The PDK used here is ASAP7 with modified .lib files: the timing, capacitance and power values were changed, while the .lef, .gds and wire RC files are unchanged. All results below are for the modified .lib, and differ from what the original PDK gives.

===== src/rtl/cim_sched_pkg.sv =====
// Shared types for the CIM layer scheduler: per-layer state enum and default counter width.
package cim_sched_pkg;

  localparam int CNT_W_DEF = 16;

  typedef enum logic [2:0] {
    ST_IDLE      = 3'd0,
    ST_CIM_START = 3'd1,
    ST_CIM_WAIT  = 3'd2,
    ST_FUNC_WAIT = 3'd3,
    ST_FUNC_RUN  = 3'd4
  } layer_state_t;

  // A slot is occupied while an image is queued for it or being processed by it.
  function automatic logic is_occupied(input logic token, input layer_state_t st);
    return token || (st != ST_IDLE);
  endfunction

endpackage


===== src/rtl/layer_slot_fsm.sv =====
// Sequencer for one CIM layer: start pulse, CIM-phase tracking, function-phase handshake.
//   state        | meaning
//   ST_IDLE      | no image; waits for the slot token
//   ST_CIM_START | o_start pulse to the layer
//   ST_CIM_WAIT  | waits for busy to be seen high, then low
//   ST_FUNC_WAIT | CIM done; waits for downstream to be free
//   ST_FUNC_RUN  | function/output phase running; waits for done
module layer_slot_fsm
  import cim_sched_pkg::*;
(
  input  logic         clk,
  input  logic         rst,
  input  logic         i_token,
  input  logic         i_busy,
  input  logic         i_done,
  input  logic         i_next_busy,
  output logic         o_take,
  output logic         o_start,
  output logic         o_func_start,
  output logic         o_done_ok,
  output layer_state_t o_state
);

  layer_state_t r_state;
  layer_state_t w_state_nxt;
  logic         r_busy_seen;
  logic         w_busy_seen_nxt;
  logic         r_func_start;
  logic         w_func_start_nxt;

  always_ff @(posedge clk or negedge rst) begin
    if (!rst) begin
      r_state      <= ST_IDLE;
      r_busy_seen  <= 1'b0;
      r_func_start <= 1'b0;
    end else begin
      r_state      <= w_state_nxt;
      r_busy_seen  <= w_busy_seen_nxt;
      r_func_start <= w_func_start_nxt;
    end
  end

  always_comb begin
    w_state_nxt      = r_state;
    w_busy_seen_nxt  = r_busy_seen;
    w_func_start_nxt = 1'b0;
    case (r_state)
      ST_IDLE: begin
        if (i_token) w_state_nxt = ST_CIM_START;
      end
      ST_CIM_START: begin
        w_busy_seen_nxt = 1'b0;
        w_state_nxt     = ST_CIM_WAIT;
      end
      ST_CIM_WAIT: begin
        // Busy must rise and fall inside this state; a low busy before the rise is not completion.
        if (r_busy_seen && !i_busy) w_state_nxt = ST_FUNC_WAIT;
        else if (i_busy)            w_busy_seen_nxt = 1'b1;
      end
      ST_FUNC_WAIT: begin
        if (!i_next_busy) begin
          w_state_nxt      = ST_FUNC_RUN;
          w_func_start_nxt = 1'b1;
        end
      end
      ST_FUNC_RUN: begin
        if (i_done) w_state_nxt = ST_IDLE;
      end
      default: w_state_nxt = ST_IDLE;
    endcase
  end

  assign o_take       = (r_state == ST_IDLE) && i_token;
  assign o_start      = (r_state == ST_CIM_START);
  assign o_func_start = r_func_start;
  assign o_done_ok    = (r_state == ST_FUNC_RUN) && i_done;
  assign o_state      = r_state;

endmodule


===== src/rtl/layer_sched.sv =====
// Token-passing scheduler chaining NUM_LAYERS CIM layers with downstream back-pressure.
// Define LAYER_SCHED_PERF_EN to add per-layer FUNC_WAIT stall counters (o_stall_cnt).
module layer_sched
  import cim_sched_pkg::*;
#(
  parameter int NUM_LAYERS = 5,
  parameter int CNT_W      = CNT_W_DEF
) (
  input  logic                  clk,
  input  logic                  rst,
  input  logic                  i_in_valid,
  output logic                  o_in_ready,
  input  logic [NUM_LAYERS-1:0] i_layer_busy,
  input  logic [NUM_LAYERS-1:0] i_layer_done,
  output logic [NUM_LAYERS-1:0] o_start,
  output logic [NUM_LAYERS-1:0] o_func_start,
  output logic [NUM_LAYERS-1:0] o_next_busy,
  input  logic                  i_out_stall,
  output logic                  o_out_valid,
`ifdef LAYER_SCHED_PERF_EN
  output logic [NUM_LAYERS-1:0][CNT_W-1:0] o_stall_cnt,
`endif
  output logic [CNT_W-1:0]      o_img_cnt
);

  logic [NUM_LAYERS-1:0] r_token;
  logic [NUM_LAYERS-1:0] w_take;
  logic [NUM_LAYERS-1:0] w_tok_set;
  logic [NUM_LAYERS-1:0] w_done_ok;
  logic [NUM_LAYERS-1:0] w_occ;
  layer_state_t          w_state [NUM_LAYERS];
  logic                  r_out_valid;
  logic [CNT_W-1:0]      r_img_cnt;

  for (genvar k = 0; k < NUM_LAYERS; k++) begin : g_slot
    layer_slot_fsm u_slot (
      .clk          (clk),
      .rst          (rst),
      .i_token      (r_token[k]),
      .i_busy       (i_layer_busy[k]),
      .i_done       (i_layer_done[k]),
      .i_next_busy  (o_next_busy[k]),
      .o_take       (w_take[k]),
      .o_start      (o_start[k]),
      .o_func_start (o_func_start[k]),
      .o_done_ok    (w_done_ok[k]),
      .o_state      (w_state[k])
    );

    assign w_occ[k] = is_occupied(r_token[k], w_state[k]);

    if (k == 0) begin : g_first
      assign w_tok_set[k] = i_in_valid && !w_occ[0];
    end else begin : g_chain
      assign w_tok_set[k] = w_done_ok[k-1];
    end

    if (k == NUM_LAYERS - 1) begin : g_last
      assign o_next_busy[k] = i_out_stall;
    end else begin : g_mid
      assign o_next_busy[k] = w_occ[k+1];
    end
  end

  assign o_in_ready = !w_occ[0];

  // Set wins over consume so a hand-off landing on the cycle the slot leaves IDLE is not lost.
  always_ff @(posedge clk or negedge rst) begin
    if (!rst) begin
      r_token <= '0;
    end else begin
      r_token <= (r_token & ~w_take) | w_tok_set;
    end
  end

  always_ff @(posedge clk or negedge rst) begin
    if (!rst) begin
      r_out_valid <= 1'b0;
      r_img_cnt   <= '0;
    end else begin
      r_out_valid <= w_done_ok[NUM_LAYERS-1];
      if (w_done_ok[NUM_LAYERS-1]) r_img_cnt <= r_img_cnt + CNT_W'(1);
    end
  end

  assign o_out_valid = r_out_valid;
  assign o_img_cnt   = r_img_cnt;

`ifdef LAYER_SCHED_PERF_EN
  for (genvar k = 0; k < NUM_LAYERS; k++) begin : g_perf
    logic [CNT_W-1:0] r_stall_cnt;

    always_ff @(posedge clk or negedge rst) begin
      if (!rst) begin
        r_stall_cnt <= '0;
      end else if ((w_state[k] == ST_FUNC_WAIT) && (r_stall_cnt != '1)) begin
        r_stall_cnt <= r_stall_cnt + CNT_W'(1);
      end
    end

    assign o_stall_cnt[k] = r_stall_cnt;
  end
`endif

endmodule


===== config.mk =====
export PLATFORM = asap7
export DESIGN_NAME = layer_sched
export DESIGN_NICKNAME = d
export VERILOG_FILES = /design/src/rtl/cim_sched_pkg.sv /design/src/rtl/layer_slot_fsm.sv /design/src/rtl/layer_sched.sv
export SDC_FILE = /design/constraint.sdc
export NUM_CORES = 1
export LEC_CHECK = 0
export ABC_AREA = 1
export BUFFER_PORTS_ARGS = -buffer_cell BUFx4_ASAP7_75t_R
export CAP_MARGIN = 25
export CELL_PAD_IN_SITES_DETAIL_PLACEMENT = 1
export CELL_PAD_IN_SITES_GLOBAL_PLACEMENT = 1
export CORE_AREA = 1.2 1.2 11.4 11.6
export CORNER = TC
export DETAILED_ROUTE_END_ITERATION = 12
export DIE_AREA = 0 0 12.6 12.8
export PLACE_DENSITY_LB_ADDON = 0.1
export SETUP_SLACK_MARGIN = 20.0
export SLEW_MARGIN = 0
export SYNTH_ARGS = -nofsm -noshare
export SYNTH_HDL_FRONTEND = slang
export SYNTH_SLANG_ARGS = --single-unit
export TC_NLDM_LIB_FILES = /design/modified/asap7sc7p5t_AO_RVT_TT_nldm_211120.lib /design/modified/asap7sc7p5t_INVBUF_RVT_TT_nldm_220122.lib /design/modified/asap7sc7p5t_OA_RVT_TT_nldm_211120.lib /design/modified/asap7sc7p5t_SIMPLE_RVT_TT_nldm_211120.lib /design/modified/asap7sc7p5t_SEQ_RVT_TT_nldm_220123.lib

===== constraint.sdc =====
# times in ps, capacitances in fF
create_clock -name clk -period 390 [get_ports clk]
set_clock_uncertainty 15 [all_clocks]
set_input_delay 58.5 -clock clk [delete_from_list [all_inputs] [get_ports clk]]
set_output_delay 58.5 -clock clk [all_outputs]
set_load 1 [all_outputs]

===== asap7_excerpts/config.mk =====
# From asap7/config.mk (excerpt)
# The design's config.mk overrides what is set with ?=.
export DONT_USE_CELLS          = *x1p*_ASAP7* *xp*_ASAP7*
export DONT_USE_CELLS          += SDF* ICG*
export IO_PLACER_H             ?= M4
export IO_PLACER_V             ?= M5
export MIN_ROUTING_LAYER       ?= M2
export MIN_CLK_ROUTING_LAYER   ?= M4
export MAX_ROUTING_LAYER       ?= M7

===== asap7_excerpts/tech.lef =====
# From asap7/lef/asap7_tech_1x_201209.lef (excerpt)
LAYER M2
  TYPE ROUTING ;
  DIRECTION HORIZONTAL ;
  WIDTH 0.018 ;
  PITCH 0.045 0.036 ;
END M2
LAYER M3
  TYPE ROUTING ;
  DIRECTION VERTICAL ;
  PITCH 0.036 ;
  WIDTH 0.018 ;
END M3
LAYER M4
  TYPE ROUTING ;
  DIRECTION HORIZONTAL ;
  PITCH 0.048 ;
  WIDTH 0.024 ;
END M4
LAYER M5
  TYPE ROUTING ;
  DIRECTION VERTICAL ;
  PITCH 0.048 ;
  WIDTH 0.024 ;
END M5
LAYER M6
  TYPE ROUTING ;
  DIRECTION HORIZONTAL ;
  PITCH 0.064 ;
  WIDTH 0.032 ;
END M6
LAYER M7
  TYPE ROUTING ;
  DIRECTION VERTICAL ;
  PITCH 0.064 ;
  WIDTH 0.032 ;
  TYPE ROUTING ;
  DIRECTION VERTICAL ;
END M7
# From asap7/lef/asap7sc7p5t_28_R_1x_220121a.lef (excerpt)
SITE asap7sc7p5t
  CLASS CORE ;
  SIZE 0.054 BY 0.270 ;
END asap7sc7p5t

===== asap7_excerpts/setRC.tcl =====
# From asap7/setRC.tcl (excerpt)
# Resistance in kohm and capacitance in fF, per um of wire. Final timing uses extracted values instead.
set_layer_rc -layer M2 -resistance 4.62311E-02 -capacitance 1.84542E-01
set_layer_rc -layer M3 -resistance 3.63251E-02 -capacitance 1.53955E-01
set_layer_rc -layer M4 -resistance 2.03083E-02 -capacitance 1.89434E-01
set_layer_rc -layer M5 -resistance 1.93005E-02 -capacitance 1.71593E-01
set_layer_rc -layer M6 -resistance 1.18619E-02 -capacitance 1.76146E-01
set_layer_rc -layer M7 -resistance 1.25311E-02 -capacitance 1.47030E-01
set_wire_rc -signal -resistance 3.23151E-02 -capacitance 1.73323E-01
set_wire_rc -clock -resistance 5.13971E-02 -capacitance 1.44549E-01

===== asap7_excerpts/modified/cells.lib =====
/* modified .lib (not the original values) */
/* An excerpt, not the whole library; the values are the modified ones that the flow read. Cells:
   for some kinds of gate, the type with the most total area after synthesis (run 1). It also covers
   part of the worst setup path after layout (run 1). Delay tables are given for some arcs of that
   path, cut to the rows and columns near its slews and loads. Further tables are examples, with
   their first few index points only. All files have the units and conditions of the first.
   Everything else is left out. */
/* /design/modified/asap7sc7p5t_AO_RVT_TT_nldm_211120.lib (modified) */
library (asap7sc7p5t_AO_RVT_TT_nldm_211120) {
  delay_model : table_lookup;
  capacitive_load_unit (1,ff);
  leakage_power_unit : "1pW";
  time_unit : "1ps";
  voltage_unit : "1V";
  nom_voltage : 0.7;
  lu_table_template (delay_template_7x7_x1) {
    variable_1 : input_net_transition;
    variable_2 : total_output_net_capacitance;
  }
  cell (AO31x2_ASAP7_75t_R) {
    area : 0.23328;
    leakage_power () {
      value : 156.094;
    }
    pin (Y) {
      direction : output;
      function : "(A1 * A2 * A3) + (B)";
      max_capacitance : 92.16;
      timing () {
        related_pin : "A1";
        timing_sense : positive_unate;
        timing_type : combinational;
        cell_rise (delay_template_7x7_x1) {
          index_1 ("5, 10");
          index_2 ("1.44, 2.88, 5.76");
          values ( \
            "25.7195, 30.3086, 38.2599", \
            "27.403, 31.9828, 39.9337" \
          );
        }
      }
    }
    pin (A1) {
      direction : input;
      capacitance : 1.19616;
    }
    pin (A2) {
      direction : input;
      capacitance : 1.11342;
    }
    pin (A3) {
      direction : input;
      capacitance : 1.1023;
    }
    pin (B) {
      direction : input;
      capacitance : 0.984717;
    }
  }
}
/* /design/modified/asap7sc7p5t_INVBUF_RVT_TT_nldm_220122.lib (modified) */
library (asap7sc7p5t_INVBUF_RVT_TT_nldm_211120) {
  lu_table_template (delay_template_7x7_x1) {
    variable_1 : input_net_transition;
    variable_2 : total_output_net_capacitance;
  }
  power_lut_template (power_template_7x7_x1) {
    variable_1 : input_transition_time;
    variable_2 : total_output_net_capacitance;
  }
  cell (BUFx2_ASAP7_75t_R) {
    area : 0.0729;
    leakage_power () {
      value : 54.5704;
    }
    pin (Y) {
      direction : output;
      function : "A";
      max_capacitance : 92.16;
    }
    pin (A) {
      direction : input;
      capacitance : 0.59305;
    }
  }
  cell (BUFx4f_ASAP7_75t_R) {
    area : 0.11664;
    pin (Y) {
      direction : output;
      function : "A";
      max_capacitance : 184.32;
      timing () {
        related_pin : "A";
        timing_sense : positive_unate;
        timing_type : combinational;
        cell_rise (delay_template_7x7_x1) {
          index_1 ("20, 40, 80");
          index_2 ("2.88, 5.76");
          values ( \
            "26.8083, 30.9155", \
            "33.1929, 37.429", \
            "41.9618, 46.2864" \
          );
        }
      }
    }
    pin (A) {
      direction : input;
      capacitance : 1.11465;
    }
  }
  cell (INVx1_ASAP7_75t_R) {
    area : 0.04374;
    leakage_power () {
      value : 25.5794;
    }
    pin (Y) {
      direction : output;
      function : "!A";
      max_capacitance : 46.08;
      timing () {
        related_pin : "A";
        timing_sense : negative_unate;
        timing_type : combinational;
        cell_rise (delay_template_7x7_x1) {
          index_1 ("10, 20");
          index_2 ("1.44, 2.88");
          values ( \
            "11.7321, 17.486", \
            "15.4213, 21.3762" \
          );
        }
      }
      internal_power () {
        related_pin : "A";
        rise_power (power_template_7x7_x1) {
          index_1 ("5, 10, 20");
          index_2 ("0.72, 1.44, 2.88");
          values ( \
            "0.0778086, 0.0798445, 0.0812198", \
            "0.0743917, 0.0763123, 0.0769005", \
            "0.0731936, 0.0744077, 0.0768211" \
          );
        }
      }
    }
    pin (A) {
      direction : input;
      capacitance : 0.712917;
    }
  }
}
/* /design/modified/asap7sc7p5t_OA_RVT_TT_nldm_211120.lib (modified) */
library (asap7sc7p5t_OA_RVT_TT_nldm_211120) {
  lu_table_template (delay_template_7x7_x1) {
    variable_1 : input_net_transition;
    variable_2 : total_output_net_capacitance;
  }
  cell (OAI21x1_ASAP7_75t_R) {
    area : 0.11664;
    leakage_power () {
      value : 113.469;
    }
    pin (Y) {
      direction : output;
      function : "(!A1 * !A2) + (!B)";
      max_capacitance : 46.08;
      timing () {
        related_pin : "A1";
        timing_sense : negative_unate;
        timing_type : combinational;
        cell_rise (delay_template_7x7_x1) {
          index_1 ("5, 10, 20");
          index_2 ("0.72, 1.44, 2.88");
          values ( \
            "18.3902, 23.4629, 33.5302", \
            "21.0905, 26.2141, 36.3449", \
            "26.6915, 32.0809, 42.2471" \
          );
        }
      }
    }
    pin (A1) {
      direction : input;
      capacitance : 1.1569;
    }
    pin (A2) {
      direction : input;
      capacitance : 0.990597;
    }
    pin (B) {
      direction : input;
      capacitance : 1.30072;
    }
  }
}
/* /design/modified/asap7sc7p5t_SIMPLE_RVT_TT_nldm_211120.lib (modified) */
library (asap7sc7p5t_SIMPLE_RVT_TT_nldm_211120) {
  lu_table_template (delay_template_7x7_x1) {
    variable_1 : input_net_transition;
    variable_2 : total_output_net_capacitance;
  }
  power_lut_template (power_template_7x7_x1) {
    variable_1 : input_transition_time;
    variable_2 : total_output_net_capacitance;
  }
  cell (AND2x2_ASAP7_75t_R) {
    area : 0.08748;
    leakage_power () {
      value : 89.8716;
    }
    pin (Y) {
      direction : output;
      function : "(A * B)";
      max_capacitance : 92.16;
      timing () {
        related_pin : "A";
        timing_sense : positive_unate;
        timing_type : combinational;
        cell_rise (delay_template_7x7_x1) {
          index_1 ("5, 10");
          index_2 ("1.44, 2.88");
          values ( \
            "35.1227, 41.5992", \
            "37.312, 43.7691" \
          );
        }
      }
    }
    pin (A) {
      direction : input;
      capacitance : 0.376994;
    }
    pin (B) {
      direction : input;
      capacitance : 0.410531;
    }
  }
  cell (NAND2x1_ASAP7_75t_R) {
    area : 0.08748;
    leakage_power () {
      value : 43.793;
    }
    pin (Y) {
      direction : output;
      function : "(!A) + (!B)";
      max_capacitance : 46.08;
      timing () {
        related_pin : "A";
        timing_sense : negative_unate;
        timing_type : combinational;
        cell_rise (delay_template_7x7_x1) {
          index_1 ("5, 10, 20");
          index_2 ("0.72, 1.44, 2.88");
          values ( \
            "16.3958, 21.0793, 30.214", \
            "19.1061, 23.9433, 33.0476", \
            "24.8861, 29.6321, 38.8492" \
          );
        }
      }
    }
    pin (A) {
      direction : input;
      capacitance : 0.980281;
    }
    pin (B) {
      direction : input;
      capacitance : 0.980428;
    }
  }
  cell (NOR2x1_ASAP7_75t_R) {
    area : 0.08748;
    leakage_power () {
      value : 68.1121;
    }
    pin (Y) {
      direction : output;
      function : "(!A * !B)";
      max_capacitance : 46.08;
      timing () {
        related_pin : "A";
        timing_sense : negative_unate;
        timing_type : combinational;
        cell_rise (delay_template_7x7_x1) {
          index_1 ("5, 10");
          index_2 ("0.72, 1.44, 2.88");
          values ( \
            "16.808, 21.8891, 31.8988", \
            "19.5311, 24.6522, 34.7139" \
          );
        }
      }
    }
    pin (A) {
      direction : input;
      capacitance : 1.09148;
    }
    pin (B) {
      direction : input;
      capacitance : 1.10873;
    }
  }
  cell (OR3x1_ASAP7_75t_R) {
    area : 0.08748;
    leakage_power () {
      value : 39.5146;
    }
    pin (Y) {
      direction : output;
      function : "(A) + (B) + (C)";
      max_capacitance : 46.08;
      timing () {
        related_pin : "C";
        timing_sense : positive_unate;
        timing_type : combinational;
        cell_fall (delay_template_7x7_x1) {
          index_1 ("20, 40, 80");
          index_2 ("0.72, 1.44");
          values ( \
            "35.8369, 39.9674", \
            "40.078, 44.2492", \
            "46.1506, 50.4991" \
          );
        }
      }
      internal_power () {
        related_pin : "C";
        rise_power (power_template_7x7_x1) {
          index_1 ("5, 10");
          index_2 ("0.72, 1.44, 2.88");
          values ( \
            "0.0482992, 0.05032, 0.0520635", \
            "0.0465184, 0.0485017, 0.0505615" \
          );
        }
      }
    }
    pin (A) {
      direction : input;
      capacitance : 0.526443;
    }
    pin (B) {
      direction : input;
      capacitance : 0.492225;
    }
    pin (C) {
      direction : input;
      capacitance : 0.49248;
    }
  }
  cell (TIEHIx1_ASAP7_75t_R) {
    area : 0.04374;
    leakage_power () {
      value : 0.350733;
    }
    pin (H) {
      direction : output;
      function : "1";
    }
  }
  cell (XOR2x2_ASAP7_75t_R) {
    area : 0.16038;
    leakage_power () {
      value : 186.65;
    }
    pin (Y) {
      direction : output;
      function : "(A * !B) + (!A * B)";
      max_capacitance : 92.16;
      timing () {
        related_pin : "A";
        timing_sense : positive_unate;
        timing_type : combinational;
        when : "!B";
        cell_rise (delay_template_7x7_x1) {
          index_1 ("5, 10");
          index_2 ("1.44, 2.88, 5.76");
          values ( \
            "38.9715, 45.5809, 56.9083", \
            "41.0123, 47.6172, 58.9444" \
          );
        }
      }
    }
    pin (A) {
      direction : input;
      capacitance : 0.95767;
    }
    pin (B) {
      direction : input;
      capacitance : 1.01091;
    }
  }
}
/* /design/modified/asap7sc7p5t_SEQ_RVT_TT_nldm_220123.lib (modified) */
library (asap7sc7p5t_SEQ_RVT_TT_nldm_220123) {
  lu_table_template (delay_template_7x7) {
    variable_1 : input_net_transition;
    variable_2 : total_output_net_capacitance;
  }
  power_lut_template (passive_power_template_7x1) {
    variable_1 : input_transition_time;
  }
  cell (DFFASRHQNx1_ASAP7_75t_R) {
    area : 0.37908;
    leakage_power () {
      value : 239.501;
    }
    pin (QN) {
      direction : output;
      function : "IQN";
      max_capacitance : 46.08;
      timing () {
        related_pin : "CLK";
        timing_sense : non_unate;
        timing_type : rising_edge;
        cell_rise (delay_template_7x7) {
          index_1 ("20, 40, 80");
          index_2 ("2.88, 5.76");
          values ( \
            "82.0099, 98.5105", \
            "88.5316, 105.037", \
            "97.7775, 114.283" \
          );
        }
      }
    }
    pin (CLK) {
      direction : input;
      capacitance : 0.50456;
      internal_power () {
        when : "(!D * !RESETN * !SETN * !QN)";
        rise_power (passive_power_template_7x1) {
          index_1 ("5, 10");
          values ( \
            "0.173559, 0.17167" \
          );
        }
      }
    }
    pin (D) {
      direction : input;
      capacitance : 0.61223;
    }
    pin (RESETN) {
      direction : input;
      capacitance : 0.806371;
    }
    pin (SETN) {
      direction : input;
      capacitance : 1.1766;
    }
    ff (IQN,IQNN) {
      clear : "!SETN";
      clocked_on : "CLK";
      next_state : "!D";
      preset : "!RESETN";
    }
  }
}

The following results are with the modified .lib, not the original.
After elaboration in Yosys (flattened, before gate mapping). Index checks and enable logic that the tools add are counted. W data, S select, Z words.

Flip-flop bits (word level): 47. Bits of input ports: 14. Output and inout port bits: 33. Word-level logic and storage cells: 174.

Add/sub/neg operators: 1. Eq/ne operators: 50. Multiplexer cells: 50. Bitwise operators: 3. Reduce and logical (&&, ||, !) cells: 52.

Operator list (count): $pmux W3 S5 (5); $mux W3 (20); $ne A2 B2 Y1 const B (25); $eq A3 B2 Y1 const B (10); $mux W1 (20); $reduce_and A4 Y1 (5); $add A16 B1 Y16 const B (1); $logic_and A1 B1 Y1 (16); $eq A3 B1 Y1 const B (5); $eq A3 B3 Y1 const B (5); $logic_not A3 Y1 (5); $reduce_and A3 Y1 (5); $reduce_bool A3 Y1 (5); $ne A2 B1 Y1 const B (5); $pmux W1 S2 (5); $reduce_bool A2 Y1 (5); $logic_not A1 Y1 (6); $and A5 B5 Y5 (1); $logic_or A1 B1 Y1 (5); $not A5 Y5 (1); $or A5 B5 Y5 (1).

Logic depth before layout (Yosys ltp). Gate-level depths: netlist (run 1).

Depth in word-level cells: 5. Depth in mapped cells: 9. Gate-level depth less buffers: 8.

By module. Synthesis (run 1) repeated with hierarchy kept, for this count alone.

Cells, all modules: 363. Area total of the unflattened synthesis: 44.863 um2.

Modules (own cells, without submodules): layer_slot_fsm (times used 5, cells an instance 47, area an instance 5.453 um2); layer_sched (times used 1, cells an instance 128, area an instance 17.598 um2).

Worst setup path before layout (run 1). OpenSTA, ideal clock, no wires.

Kind: register -> register. Start: register r_img_cnt[0], in the netlist o_img_cnt[0]. End: register r_img_cnt[13], in the netlist o_img_cnt[13]. Data arrival time: 288.8 ps. Required time: 341.8 ps. Path slack: 53.1 ps. Cell stages (with the launch flop): 6. Path buffers: 0. Path through: DFFASRHQNx1 -> OR3x1 -> NOR2x2 -> NAND2x2 -> OR3x1 -> NAND2x2.

Word-level cells in the longest chain between the ends: 1.

RTL lines: start, declared (line layer_sched.sv:33) `logic [CNT_W-1:0] r_img_cnt;`; start signal, assigned (line layer_sched.sv:82) `if (w_done_ok[NUM_LAYERS-1]) r_img_cnt <= r_img_cnt + CNT_W'(1);`; $add A16 B1 Y16 (line layer_sched.sv:82).

Every way passes these cells. A chain may end at the register's enable or synchronous reset.

Worst setup path after layout (run 1).
Start: register g_slot[4].u_slot.r_state[2]. End: output port o_start[4].

Word-level cells in the longest chain between the ends: 1.

RTL lines: start, declared (line layer_slot_fsm.sv:24) `layer_state_t r_state;`; start signal, assigned (line layer_slot_fsm.sv:37) `r_state <= w_state_nxt;`; $eq A3 B1 Y1 (line layer_slot_fsm.sv:74) `assign o_start = (r_state == ST_CIM_START);`; end, declared (line layer_sched.sv:15) `output logic [NUM_LAYERS-1:0] o_start,`.

Every way passes these cells.

Use of the excerpt's cells after synthesis (run 1).
Cells by type: DFFASRHQNx1 (count 47, total area 17.817 um2); INVx1 (count 87, total area 3.805 um2); OR3x1 (count 34, total area 2.974 um2); NAND2x1 (count 27, total area 2.362 um2); AO31x2 (count 10, total area 2.333 um2); NOR2x1 (count 23, total area 2.012 um2); BUFx2 (count 19, total area 1.385 um2); XOR2x2 (count 5, total area 0.802 um2); OAI21x1 (count 4, total area 0.467 um2); AND2x2 (count 2, total area 0.175 um2); TIEHIx1 (count 1, total area 0.044 um2); other types (15) (count 60, total area 6.328 um2); total (count 319, total area 40.503 um2).

Cell delays on the worst setup path of the routed design (run 1). Loads are pin plus wire capacitance. Wire resistance can move a delay away from a plain table lookup.

Kind: register -> output. Clock arrival at the launching flip-flop: 75.3 ps.

Arc by arc: DFFASRHQNx1 (pins CLK to QN, edges rise to rise, input wire delay 0.0 ps, slew at the input 55.6 ps, load 5.30 fF, arc delay 105.9 ps, output arrival 181.1 ps); INVx1 (pins A to Y, edges rise to fall, input wire delay 0.3 ps, slew at the input 71.7 ps, load 1.55 fF, arc delay 23.4 ps, output arrival 204.8 ps); OR3x1 (pins C to Y, edges fall to fall, input wire delay 0.2 ps, slew at the input 26.8 ps, load 1.42 fF, arc delay 41.2 ps, output arrival 246.2 ps); INVx1 (pins A to Y, edges fall to rise, input wire delay 0.1 ps, slew at the input 19.7 ps, load 1.93 fF, arc delay 17.3 ps, output arrival 263.6 ps); BUFx4f (pins A to Y, edges rise to rise, input wire delay 0.1 ps, slew at the input 22.0 ps, load 1.15 fF, arc delay 24.9 ps, output arrival 288.6 ps).

Data arrival time: 288.7 ps. Required time: 316.5 ps. Path slack: 27.8 ps.

The following results are with the modified .lib, not the original.
==> results.py, run 1 <==
metrics = {
    "clocking": {
        "cts-htree-levels": 2,
        "clock_sinks": 47,
        "cts_buffers": 5,
        "cts-root-buf": "BUFx2",
        "cts_tree": "done",
        "clockBufferDepth": 2,
        "clk_latency_ps": 77,
        "path_clk_slew_ps": 56,
    },
    "worst_setup_path": {
        "crit_slowest_cell": "DFFASRHQNx1",
        "endpoint_kind": "primary output",
        "start_kind": "register",
        "worst_path_most_repeated_cell": "INVx1",
        "cp_num_buf_inv": 3,
        "cp.required_ps": 317,
        "cp.arrival_ps": 289,
        "path_class": "reg2out",
        "crit_chain": "INVx1 > OR3x1 > INVx1 > BUFx4f",
        "cp_top_family": "flip-flops",
        "path_max_fanout": 6,
        "slowest_delay_ps": 106,
    },
    "grt": {
        "overflow": 0,
        "grt_pass1_wl_um": 1360,
        "grt_pass1_vias": 2968,
        "grt.total_usage": 0.0634,
        "grt_max_degree": 48,
    },
    "synth": {
        "synth_area_um2": 40.5,
        "synth_top_area_share": 0.440,
        "ys_seq_area_frac": 0.440,
        "synthTopCellsByArea": "DFFASRHQNx1, INVx1, OR3x1",
        "avgSynthCellArea_um2": 0.127,
        "yosys_warnings": 1,
        "synth_fa_ha_area_frac": 0,
        "synth_cell_types": 26,
        "ys_ff_latch": 47,
        "yosys.area.top_type": "DFFASRHQNx1",
        "synthCells": 319,
        "synth_compound_area_frac": 0.124,
        "synth_comb_area_leader": "simple AND/OR/NAND/NOR gates",
        "yosys.area_share.simple": 0.258,
        "synth_xor_area_frac": 0.0284,
    },
    "timing": {
        "finalMaxSlewViolations": 0,
        "finalWorstSetupSlack_ps": 27.8,
        "tightestPinTransition_ps": 172,
        "clock.fmax_mhz": 2760,
        "final.setup.tns_ps": 0,
        "fin_crit_ps": 362,
        "finalHoldViolations": 0,
        "slew_headroom": 0.463,
        "fin_crit_sh": 0.929,
        "setup_viol": 0,
        "rsz0062_at_grt": "yes",
    },
    "floorplanning": {
        "die_x_um": 12.6,
        "pin_count": 47,
        "die_y_um": 12.8,
        "core_area_um2": 101,
        "design.die.area_um2": 161,
        "rows": 37,
        "start_util": 0.399,
    },
    "detailed_routing": {
        "antenna_left": 0,
        "vias_per_cell": 5.75,
        "first_iter_violations": 47,
        "wirelength_um": 828,
        "drcViolationCount": 0,
        "dr.pass1.iters": 2,
        "vias": 3030,
        "detail_route.wl_per_cell_um": 1.57,
    },
    "outcome": {
        "outcome": "complete, no violations",
    },
    "pwr": {
        "ir_drop_mv": 3.49,
        "total_power_uw": 571,
        "p_per_area_nw_per_um2": 10700,
        "p_leak_uw": 0.0228,
    },
    "placed_design": {
        "place_area_um2": 48.0,
        "preCtsSetupSlack_ps": 8.90,
        "hpwl_um": 599,
        "dp.cells": 467,
        "place_congestion": 0.536,
        "numPortBuffers": 46,
    },
    "finish": {
        "num-fill-cells": 757,
        "antennaDiodeCount": 0,
        "regArea_um2": 17.8,
        "final_nets": 466,
        "stdcell_area_um2": 53.4,
        "area_growth_pct": 31.9,
        "drive_gt1_frac": 0.338,
        "fin_cells": 527,
        "multi_input_area_um2": 17.0,
    },
    "flow_run": {
        "cap_violations": 0,
    },
    "worst_hold_path": {
        "hold_class": "in2reg",
    },
}
-- worst register-to-register path, delay by kind of cell, from the launching register on --
family                 cells  stage delay, ps
buffers and inverters      3              60
DFF                        1              85
and+or+nand+nor            4             177
-- final timing paths --
path | startpoint | slack [ps] | cells after the start | endpoint
max in group asynchronous | rst | 285 | 3 | r_token[1]$_DFF_PN0_
min in group asynchronous | rst | 15 | 3 | o_img_cnt[9]$_DFFE_PN0P_
worst min register to register | r_token[3]$_DFF_PN0_ | 65 | 2 | r_token[3]$_DFF_PN0_
worst max register to register | g_slot[4].u_slot.o_state[0]$_DFFE_PN0P_ | 31 | 7 | o_img_cnt[13]$_DFFE_PN0P_
worst min-delay path | i_layer_done[4] | 6 | 3 | g_slot[4].u_slot.o_state[2]$_DFFE_PN0P_
worst max-delay path | g_slot[4].u_slot.o_state[2]$_DFFE_PN0P_ | 28 | 4 | o_start[4]
-- cells in the mapped netlist, drive strengths merged --
master / count
AOI21: 2
XOR2: 7
OR4: 18
AO32: 9
INV: 94
OR2: 2
TIEHI: 1
NOR2: 24
OR3: 34
AND3: 2
NAND2: 31
OAI21: 4
DFFASRHQN: 47
AO31: 10
AO21: 6
BUF: 22
OA21: 4
AND2: 2
-- per-layer routing --
layer / up-vias / global-route usage / wire length (µm)
M1: 1194 / - / -
M2: 1686 / 0.130 / 319
M3: 116 / 0.140 / 437
M4: 34 / 0.0177 / 43
M5: 0 / 0.0195 / 27
M6: 0 / 0 / 0
M7: - / 0 / 0
-- flip-flops by register name (all words and copies together) (netlist names) --
name,flops
o_out_valid,1
r_token,5
g_slot.u_slot.o_func_start,5
g_slot.u_slot.r_busy_seen,5
g_slot.u_slot.o_state,15
o_img_cnt,16
-- cell usage in the layout (no fill, tap or decap) --
cell type and instances:
AOI21x1 2, XOR2x2 5, OAI21x1 4, BUFx4 39, AND3x4 1, OR4x2 1
NOR2x2 1, NAND2x1 26, AO31x2 10, OR4x1 18, TIEHIx1 47, INVx8 1
BUFx2 17, NOR2x1 23, BUFx3 42, INVx1 85, AO32x1 9, BUFx4f 6
AO21x1 6, DFFASRHQNx1 47, OR2x2 2, OR3x1 30, BUFx6f 2, XOR2x1 2
OR3x2 4, INVx2 10, OA21x2 4, INVx4 1, NAND2x2 5, AND2x2 2
AND3x1 1
-- cells by family after synthesis --
logic type	Yosys count
buffers and inverters	116
AND/OR/NAND/NOR	113
flip-flops	47
AO/OA/AOI/OAI	35
XOR/XNOR	7
other	1
-- final cells by class --
| class | instances | area share |
|---|---|---|
| repair buffers | 101 | 0.178 |
| tie cells | 47 | 0.0385 |
| multi-input cells | 156 | 0.317 |
| clock buffers | 5 | 0.00683 |
| well taps | 74 | 0.0404 |
| clock inverters | 3 | 0.00328 |
| inverters | 94 | 0.0816 |
| flip-flops and latches | 47 | 0.334 |
-- stage by stage --
stage / hold slack, ps / util
6_report: 5.53 / 0.527
5_1_grt: 1.37 / 0.527
4_1_cts: 3.57 / 0.508
3_5_place_dp: 67.3 / 0.473
3_3_place_gp: 66.6 / 0.473
2_1_floorplan: 18.7 / -
-- power by group --
group | internal (µW) | total, µW | switching [µW]
registers | 105 | 137 | 32.0
logic | 180 | 370 | 190
clock network | 14.0 | 63.6 | 49.6
-- what timing repair did --
action                     CTS  global route
pin swaps                    9            14
resized for setup            9             9
setup endpoints to repair   15            12
hold buffers                11             1
gates cloned                 0             1
setup buffers               21            18
hold endpoints to repair    57             5
(Power assumes the default switching activity.)
==> run 2: changes to the inputs <==
--- a/config.mk
+++ b/config.mk
@@ -7,5 +7,4 @@
 export LEC_CHECK = 0
 export ABC_AREA = 1
-export BUFFER_PORTS_ARGS = -buffer_cell BUFx4_ASAP7_75t_R
 export CAP_MARGIN = 25
 export CELL_PAD_IN_SITES_DETAIL_PLACEMENT = 1
@@ -15,4 +14,5 @@
 export DETAILED_ROUTE_END_ITERATION = 12
 export DIE_AREA = 0 0 12.6 12.8
+export DONT_BUFFER_PORTS = 1
 export PLACE_DENSITY_LB_ADDON = 0.1
 export SETUP_SLACK_MARGIN = 20.0
==> constraint.sdc (replaced) <==
# times in ps, capacitances in fF
create_clock -name clk -period 390 [get_ports clk]
set_clock_uncertainty 15 [all_clocks]
set_input_delay 19.5 -clock clk [delete_from_list [all_inputs] [get_ports clk]]
set_output_delay 19.5 -clock clk [all_outputs]
set_load 1 [all_outputs]
The following results are with the modified .lib, not the original.
==> results.py, run 2 (synthesis gave the netlist of run 1 again) <==
metrics = {
    "finish": {
        "mostFrequentLayoutCells": "INVx1, BUFx2, DFFASRHQNx1, TIEHIx1, OR3x1",
        "post-route-util": 0.474,
        "stdcell_area_um2": 48.1,
        "drive_gt1_frac": 0.249,
        "final_nets": 424,
        "antennaDiodeCount": 0,
        "area_growth_pct": 18.7,
        "largest_reg_flops": 16,
        "final_common_cell": "INVx1",
        "fin_cells": 483,
    },
    "worst_setup_path": {
        "crit_path_start": "o_img_cnt[3]$_DFFE_PN0P_",
        "start_kind": "register",
        "crit_chain": "INVx4 > NAND2x2 > NOR2x2 > NAND2x2 > INVx1 > AOI21x1 > INVx1 > NAND2x2",
        "slowest_delay_ps": 94,
        "path_max_fanout": 8,
        "worstReg2RegStart": "o_img_cnt[3]$_DFFE_PN0P_",
        "path_class": "reg2reg",
        "reg2reg_depth": 8,
        "r2r-end": "o_img_cnt[13]$_DFFE_PN0P_",
        "endpoint_kind": "register",
        "cp_top_family": "simple AND/OR/NAND/NOR gates",
        "cp_num_buf_inv": 3,
        "cp.required_ps": 426,
        "crit_slowest_cell": "DFFASRHQNx1",
        "regToRegSetupSlack_ps": 37,
        "crit_cells": 8,
        "worst_path_most_repeated_cell": "NAND2x2",
        "cp.arrival_ps": 389,
        "endpoint": "o_img_cnt[13]$_DFFE_PN0P_",
    },
    "clocking": {
        "clk_latency_ps": 73,
        "cts-root-buf": "BUFx2",
        "clockBufferDepth": 2,
        "path_clk_slew_ps": 51,
        "clock_sinks": 47,
        "cts_buffers": 5,
        "cts_tree": "done",
        "cts-htree-levels": 2,
    },
    "timing": {
        "finalMaxSlewViolations": 0,
        "clock.fmax_mhz": 2830,
        "final.setup.tns_ps": 0,
        "fin_crit_sh": 0.906,
        "rsz0062_at_grt": "no",
        "tightestPinTransition_ps": 89.9,
        "fin_crit_ps": 353,
        "finalHoldViolations": 0,
        "slew_headroom": 0.719,
        "setup_viol": 0,
    },
    "floorplanning": {
        "start_util": 0.399,
        "rows": 37,
        "design.die.area_um2": 161,
        "pin_count": 47,
        "die_y_um": 12.8,
        "core_area_um2": 101,
        "die_x_um": 12.6,
    },
    "grt": {
        "grt_max_degree": 48,
        "grt_pass1_vias": 2805,
        "grt_pass1_wl_um": 1300,
        "grt.total_usage": 0.0613,
        "overflow": 0,
    },
    "placed_design": {
        "numPortBuffers": 0,
        "dp.cells": 421,
        "hpwl_um": 587,
        "place_area_um2": 43.3,
        "place_congestion": 0.540,
    },
    "detailed_routing": {
        "vias": 2802,
        "route.m4.wl_um": 54,
        "antenna_left": 0,
        "detail_route.wl_per_cell_um": 1.61,
        "drcViolationCount": 0,
        "vias_per_cell": 5.80,
        "dr.pass1.iters": 2,
        "dr_wl_m3_um": 400,
        "wirelength_um": 779,
        "wl_m2_um": 292,
        "first_iter_violations": 45,
    },
    "outcome": {
        "outcome": "complete, no violations",
    },
    "pwr": {
        "p_per_area_nw_per_um2": 9490,
        "total_power_uw": 456,
        "p_leak_uw": 0.0189,
        "ir_drop_mv": 2.35,
    },
    "flow_run": {
        "cap_violations": 0,
    },
    "worst_hold_path": {
        "hold_class": "in2reg",
    },
}
## run 2: cell types whose count changed in the layout (fill, tap and decap cells not counted), sizes merged
| cell | delta |
|---|---|
| BUF | -40 |
| INV | -3 |
| OR4 | -1 |
## run 2: worst min path at each step
stage                                                    endpoint  slack (ps)       startpoint  depth (start not counted)
after floorplan           g_slot[0].u_slot.o_func_start$_DFF_PN0_         -20              rst                          0
after global placement                   o_img_cnt[9]$_DFFE_PN0P_         -20              rst                          0
after detailed placement                 o_img_cnt[9]$_DFFE_PN0P_         -19              rst                          0
after CTS                 g_slot[0].u_slot.o_state[2]$_DFFE_PN0P_         0.8  i_layer_done[0]                          5
after global routing      g_slot[0].u_slot.o_state[2]$_DFFE_PN0P_         0.9  i_layer_done[0]                          5
final                     g_slot[2].u_slot.o_state[2]$_DFFE_PN0P_           4  i_layer_done[2]                          5
## run 2: area by class of cell
cell class / count / area [µm²]
Fill cell: 709 / 53.3
Sequential cell: 47 / 17.8
Multi-Input combinational cell: 155 / 16.6
Timing Repair Buffer: 60 / 4.67
Inverter: 94 / 4.33
Tap cell: 74 / 2.16
Tie cell: 47 / 2.06
Clock buffer: 6 / 0.437
## run 2: repair_timing
action                     in CTS  in global routing
pin swaps                       0                  2
hold buffers                   54                  0
setup endpoints to repair       6                  3
setup buffers                   0                  2
hold endpoints to repair       73                  0
## run 2: report_power, final
part / total [µW] / internal [µW] / switching, µW
registers: 139 / 105 / 33.6
clock network: 59.4 / 15.0 / 44.4
logic: 258 / 95.8 / 162
## run 2: stage by stage
step	worst slack, ps	hold WS (ps)
final	36.7	4.38
after floorplan	53.1	-20.3
after global placement	17.4	-19.5
after global routing	20.2	0.897
after detailed placement	12.3	-19.3
after CTS	23.5	0.808
## run 2: layer usage
metal / global-route usage / share of wire
M2: 0.121 / 0.37
M3: 0.134 / 0.51
M4: 0.0222 / 0.069
M5: 0.0200 / 0.041
M6: 0 / 0
M7: 0 / 0
## run 2: worst register-to-register path, stage by stage, from the launching register on
cell and delay (ps):
DFFASRHQNx1 94, INVx4 15, NAND2x2 29, NOR2x2 41, NAND2x2 61, INVx1 23, AOI21x1 18, INVx1 19
NAND2x2 19
==> run 3: changes to the inputs <==
PLACE_DENSITY_LB_ADDON = 0.05   (was 0.1)
The following results are with the modified .lib, not the original.
==> results.py, run 3 (synthesis gave the netlist of run 1 again) <==
metrics = {
    "timing": {
        "fin_crit_sh": 0.900,
        "setup_viol": 0,
        "rsz0062_at_grt": "no",
        "tightestPinTransition_ps": 88.5,
        "final.setup.tns_ps": 0,
        "finalHoldWorstSlack_ps": 4.15,
        "slew_headroom": 0.723,
        "clock.fmax_mhz": 2850,
        "finalMaxSlewViolations": 0,
        "finalHoldViolations": 0,
        "fin_crit_ps": 351,
    },
    "clocking": {
        "cts_buffers": 5,
        "cts_tree": "done",
        "cts-htree-levels": 2,
        "cts-root-buf": "BUFx2",
        "clk_latency_ps": 75,
        "clockBufferDepth": 2,
        "path_clk_slew_ps": 54,
        "clock_sinks": 47,
    },
    "floorplanning": {
        "design.die.area_um2": 161,
        "core_area_um2": 101,
        "pin_count": 47,
        "die_x_um": 12.6,
        "die_y_um": 12.8,
        "rows": 37,
        "start_util": 0.399,
    },
    "worst_setup_path": {
        "worst_path_most_repeated_cell": "NAND2x2",
        "path_class": "reg2reg",
        "regToRegSetupSlack_ps": 39,
        "r2r-end": "o_img_cnt[13]$_DFFE_PN0P_",
        "worstReg2RegStart": "g_slot[4].u_slot.o_state[1]$_DFFE_PN0P_",
        "crit_path_start": "g_slot[4].u_slot.o_state[1]$_DFFE_PN0P_",
        "endpoint_kind": "register",
        "slowest_delay_ps": 97,
        "crit_slowest_cell": "DFFASRHQNx1",
        "cp.required_ps": 429,
        "cp_num_buf_inv": 2,
        "start_kind": "register",
        "cp_top_family": "simple AND/OR/NAND/NOR gates",
        "crit_cells": 6,
        "reg2reg_depth": 6,
        "cp.arrival_ps": 390,
        "endpoint": "o_img_cnt[13]$_DFFE_PN0P_",
        "path_max_fanout": 9,
        "crit_chain": "INVx2 > OR4x2 > INVx8 > NAND2x2 > OR3x1 > NAND2x2",
    },
    "detailed_routing": {
        "wirelength_um": 782,
        "drcViolationCount": 0,
        "dr.pass1.iters": 3,
        "vias": 2795,
        "vias_per_cell": 5.68,
        "first_iter_violations": 62,
        "antenna_left": 0,
        "detail_route.wl_per_cell_um": 1.59,
    },
    "flow_run": {
        "cap_violations": 0,
    },
    "worst_hold_path": {
        "hold_class": "in2reg",
        "hold_depth": 5,
    },
    "placed_design": {
        "numPortBuffers": 0,
        "place_congestion": 0.542,
        "hpwl_um": 590,
    },
    "grt": {
        "grt_max_degree": 48,
        "grt_pass1_wl_um": 1310,
        "grt_pass1_vias": 2779,
        "overflow": 0,
        "grt.total_usage": 0.0611,
    },
    "finish": {
        "final_nets": 431,
        "drive_gt1_frac": 0.266,
        "final_common_cell": "INVx1",
        "area_growth_pct": 20.3,
        "mostFrequentLayoutCells": "INVx1, BUFx2, DFFASRHQNx1, TIEHIx1, OR3x1",
        "antennaDiodeCount": 0,
        "largest_reg_flops": 16,
    },
    "outcome": {
        "outcome": "complete, no violations",
    },
    "pwr": {
        "p_leak_uw": 0.0193,
        "ir_drop_mv": 2.46,
        "p_per_area_nw_per_um2": 9530,
    },
}
## run 3: cell count changes in the layout (fill, tap and decap cells not counted), sizes merged
cell	previous run	this run
INV	94	97
BUF	66	72
## run 3: layer usage
metal / routed length (µm) / share of wire / up-vias / GRT usage
M6: 0 / 0 / 0 / 0
M5: 29 / 0.037 / 0 / 0.0177
M4: 44 / 0.056 / 35 / 0.0227
M1: - / - / 1120 / -
M2: 318 / 0.41 / 1548 / 0.130
M3: 389 / 0.50 / 92 / 0.127
M7: 0 / 0 / - / 0
## run 3: worst min-delay path by stage
| stage | endpoint | start |
|---|---|---|
| floorplan | g_slot[0].u_slot.o_func_start$_DFF_PN0_ | rst |
| global placement | r_token[0]$_DFF_PN0_ | rst |
| detailed placement | g_slot[0].u_slot.r_busy_seen$_DFFE_PN0P_ | rst |
| CTS | g_slot[3].u_slot.o_state[2]$_DFFE_PN0P_ | i_layer_done[3] |
| global route | g_slot[3].u_slot.o_state[2]$_DFFE_PN0P_ | i_layer_done[3] |
| finish | g_slot[1].u_slot.o_state[2]$_DFFE_PN0P_ | i_layer_done[1] |
## run 3: worst register-to-register path, stage delays in order, from the launching register on
cell,delay [ps]
DFFASRHQNx1,97
INVx2,15
OR4x2,77
INVx8,21
NAND2x2,32
OR3x1,51
NAND2x2,24
## run 3: through the flow
| step | total power (µW) | utilization | area (µm²) | std cells | worst slack [ps] |
|---|---|---|---|---|---|
| 6_report | 465 | 0.481 | 48.7 | 492 | 39.1 |
| 5_1_grt | 493 | 0.481 | 48.7 | 492 | 19.9 |
| 3_3_place_gp | 376 | 0.430 | 43.6 | 424 | 28.1 |
| 4_1_cts | 467 | 0.479 | 48.6 | 490 | 32.6 |
| 3_5_place_dp | 378 | 0.430 | 43.6 | 424 | 24.6 |
| 2_1_floorplan | 373 | - | 42.5 | 365 | 53.1 |
## run 3: area by class of cell
| cell class | count | area, µm² |
|---|---|---|
| Timing Repair Buffer | 67 | 5.22 |
| Tap cell | 74 | 2.16 |
| Multi-Input combinational cell | 155 | 16.6 |
| Clock inverter | 3 | 0.175 |
| Fill cell | 743 | 52.7 |
| Inverter | 94 | 4.33 |
| Clock buffer | 5 | 0.365 |
| Tie cell | 47 | 2.06 |
| Sequential cell | 47 | 17.8 |
## run 3: timing repair
item / 4_1_cts / 5_1_grt
setup buffers: 0 / 2
hold buffers: 58 / 0
endpoints found under the hold margin: 76 / 0
pin swaps: 0 / 1
setup endpoints to repair: 1 / 1
## run 3: power breakdown
group	total, µW	leakage (µW)	switching (µW)	internal, µW
Clock	63.1	0.000213	49.1	14.0
Sequential	138	0.00636	33.5	105
Combinational	263	0.0127	164	99.1
Total	465	0.0193	246	218
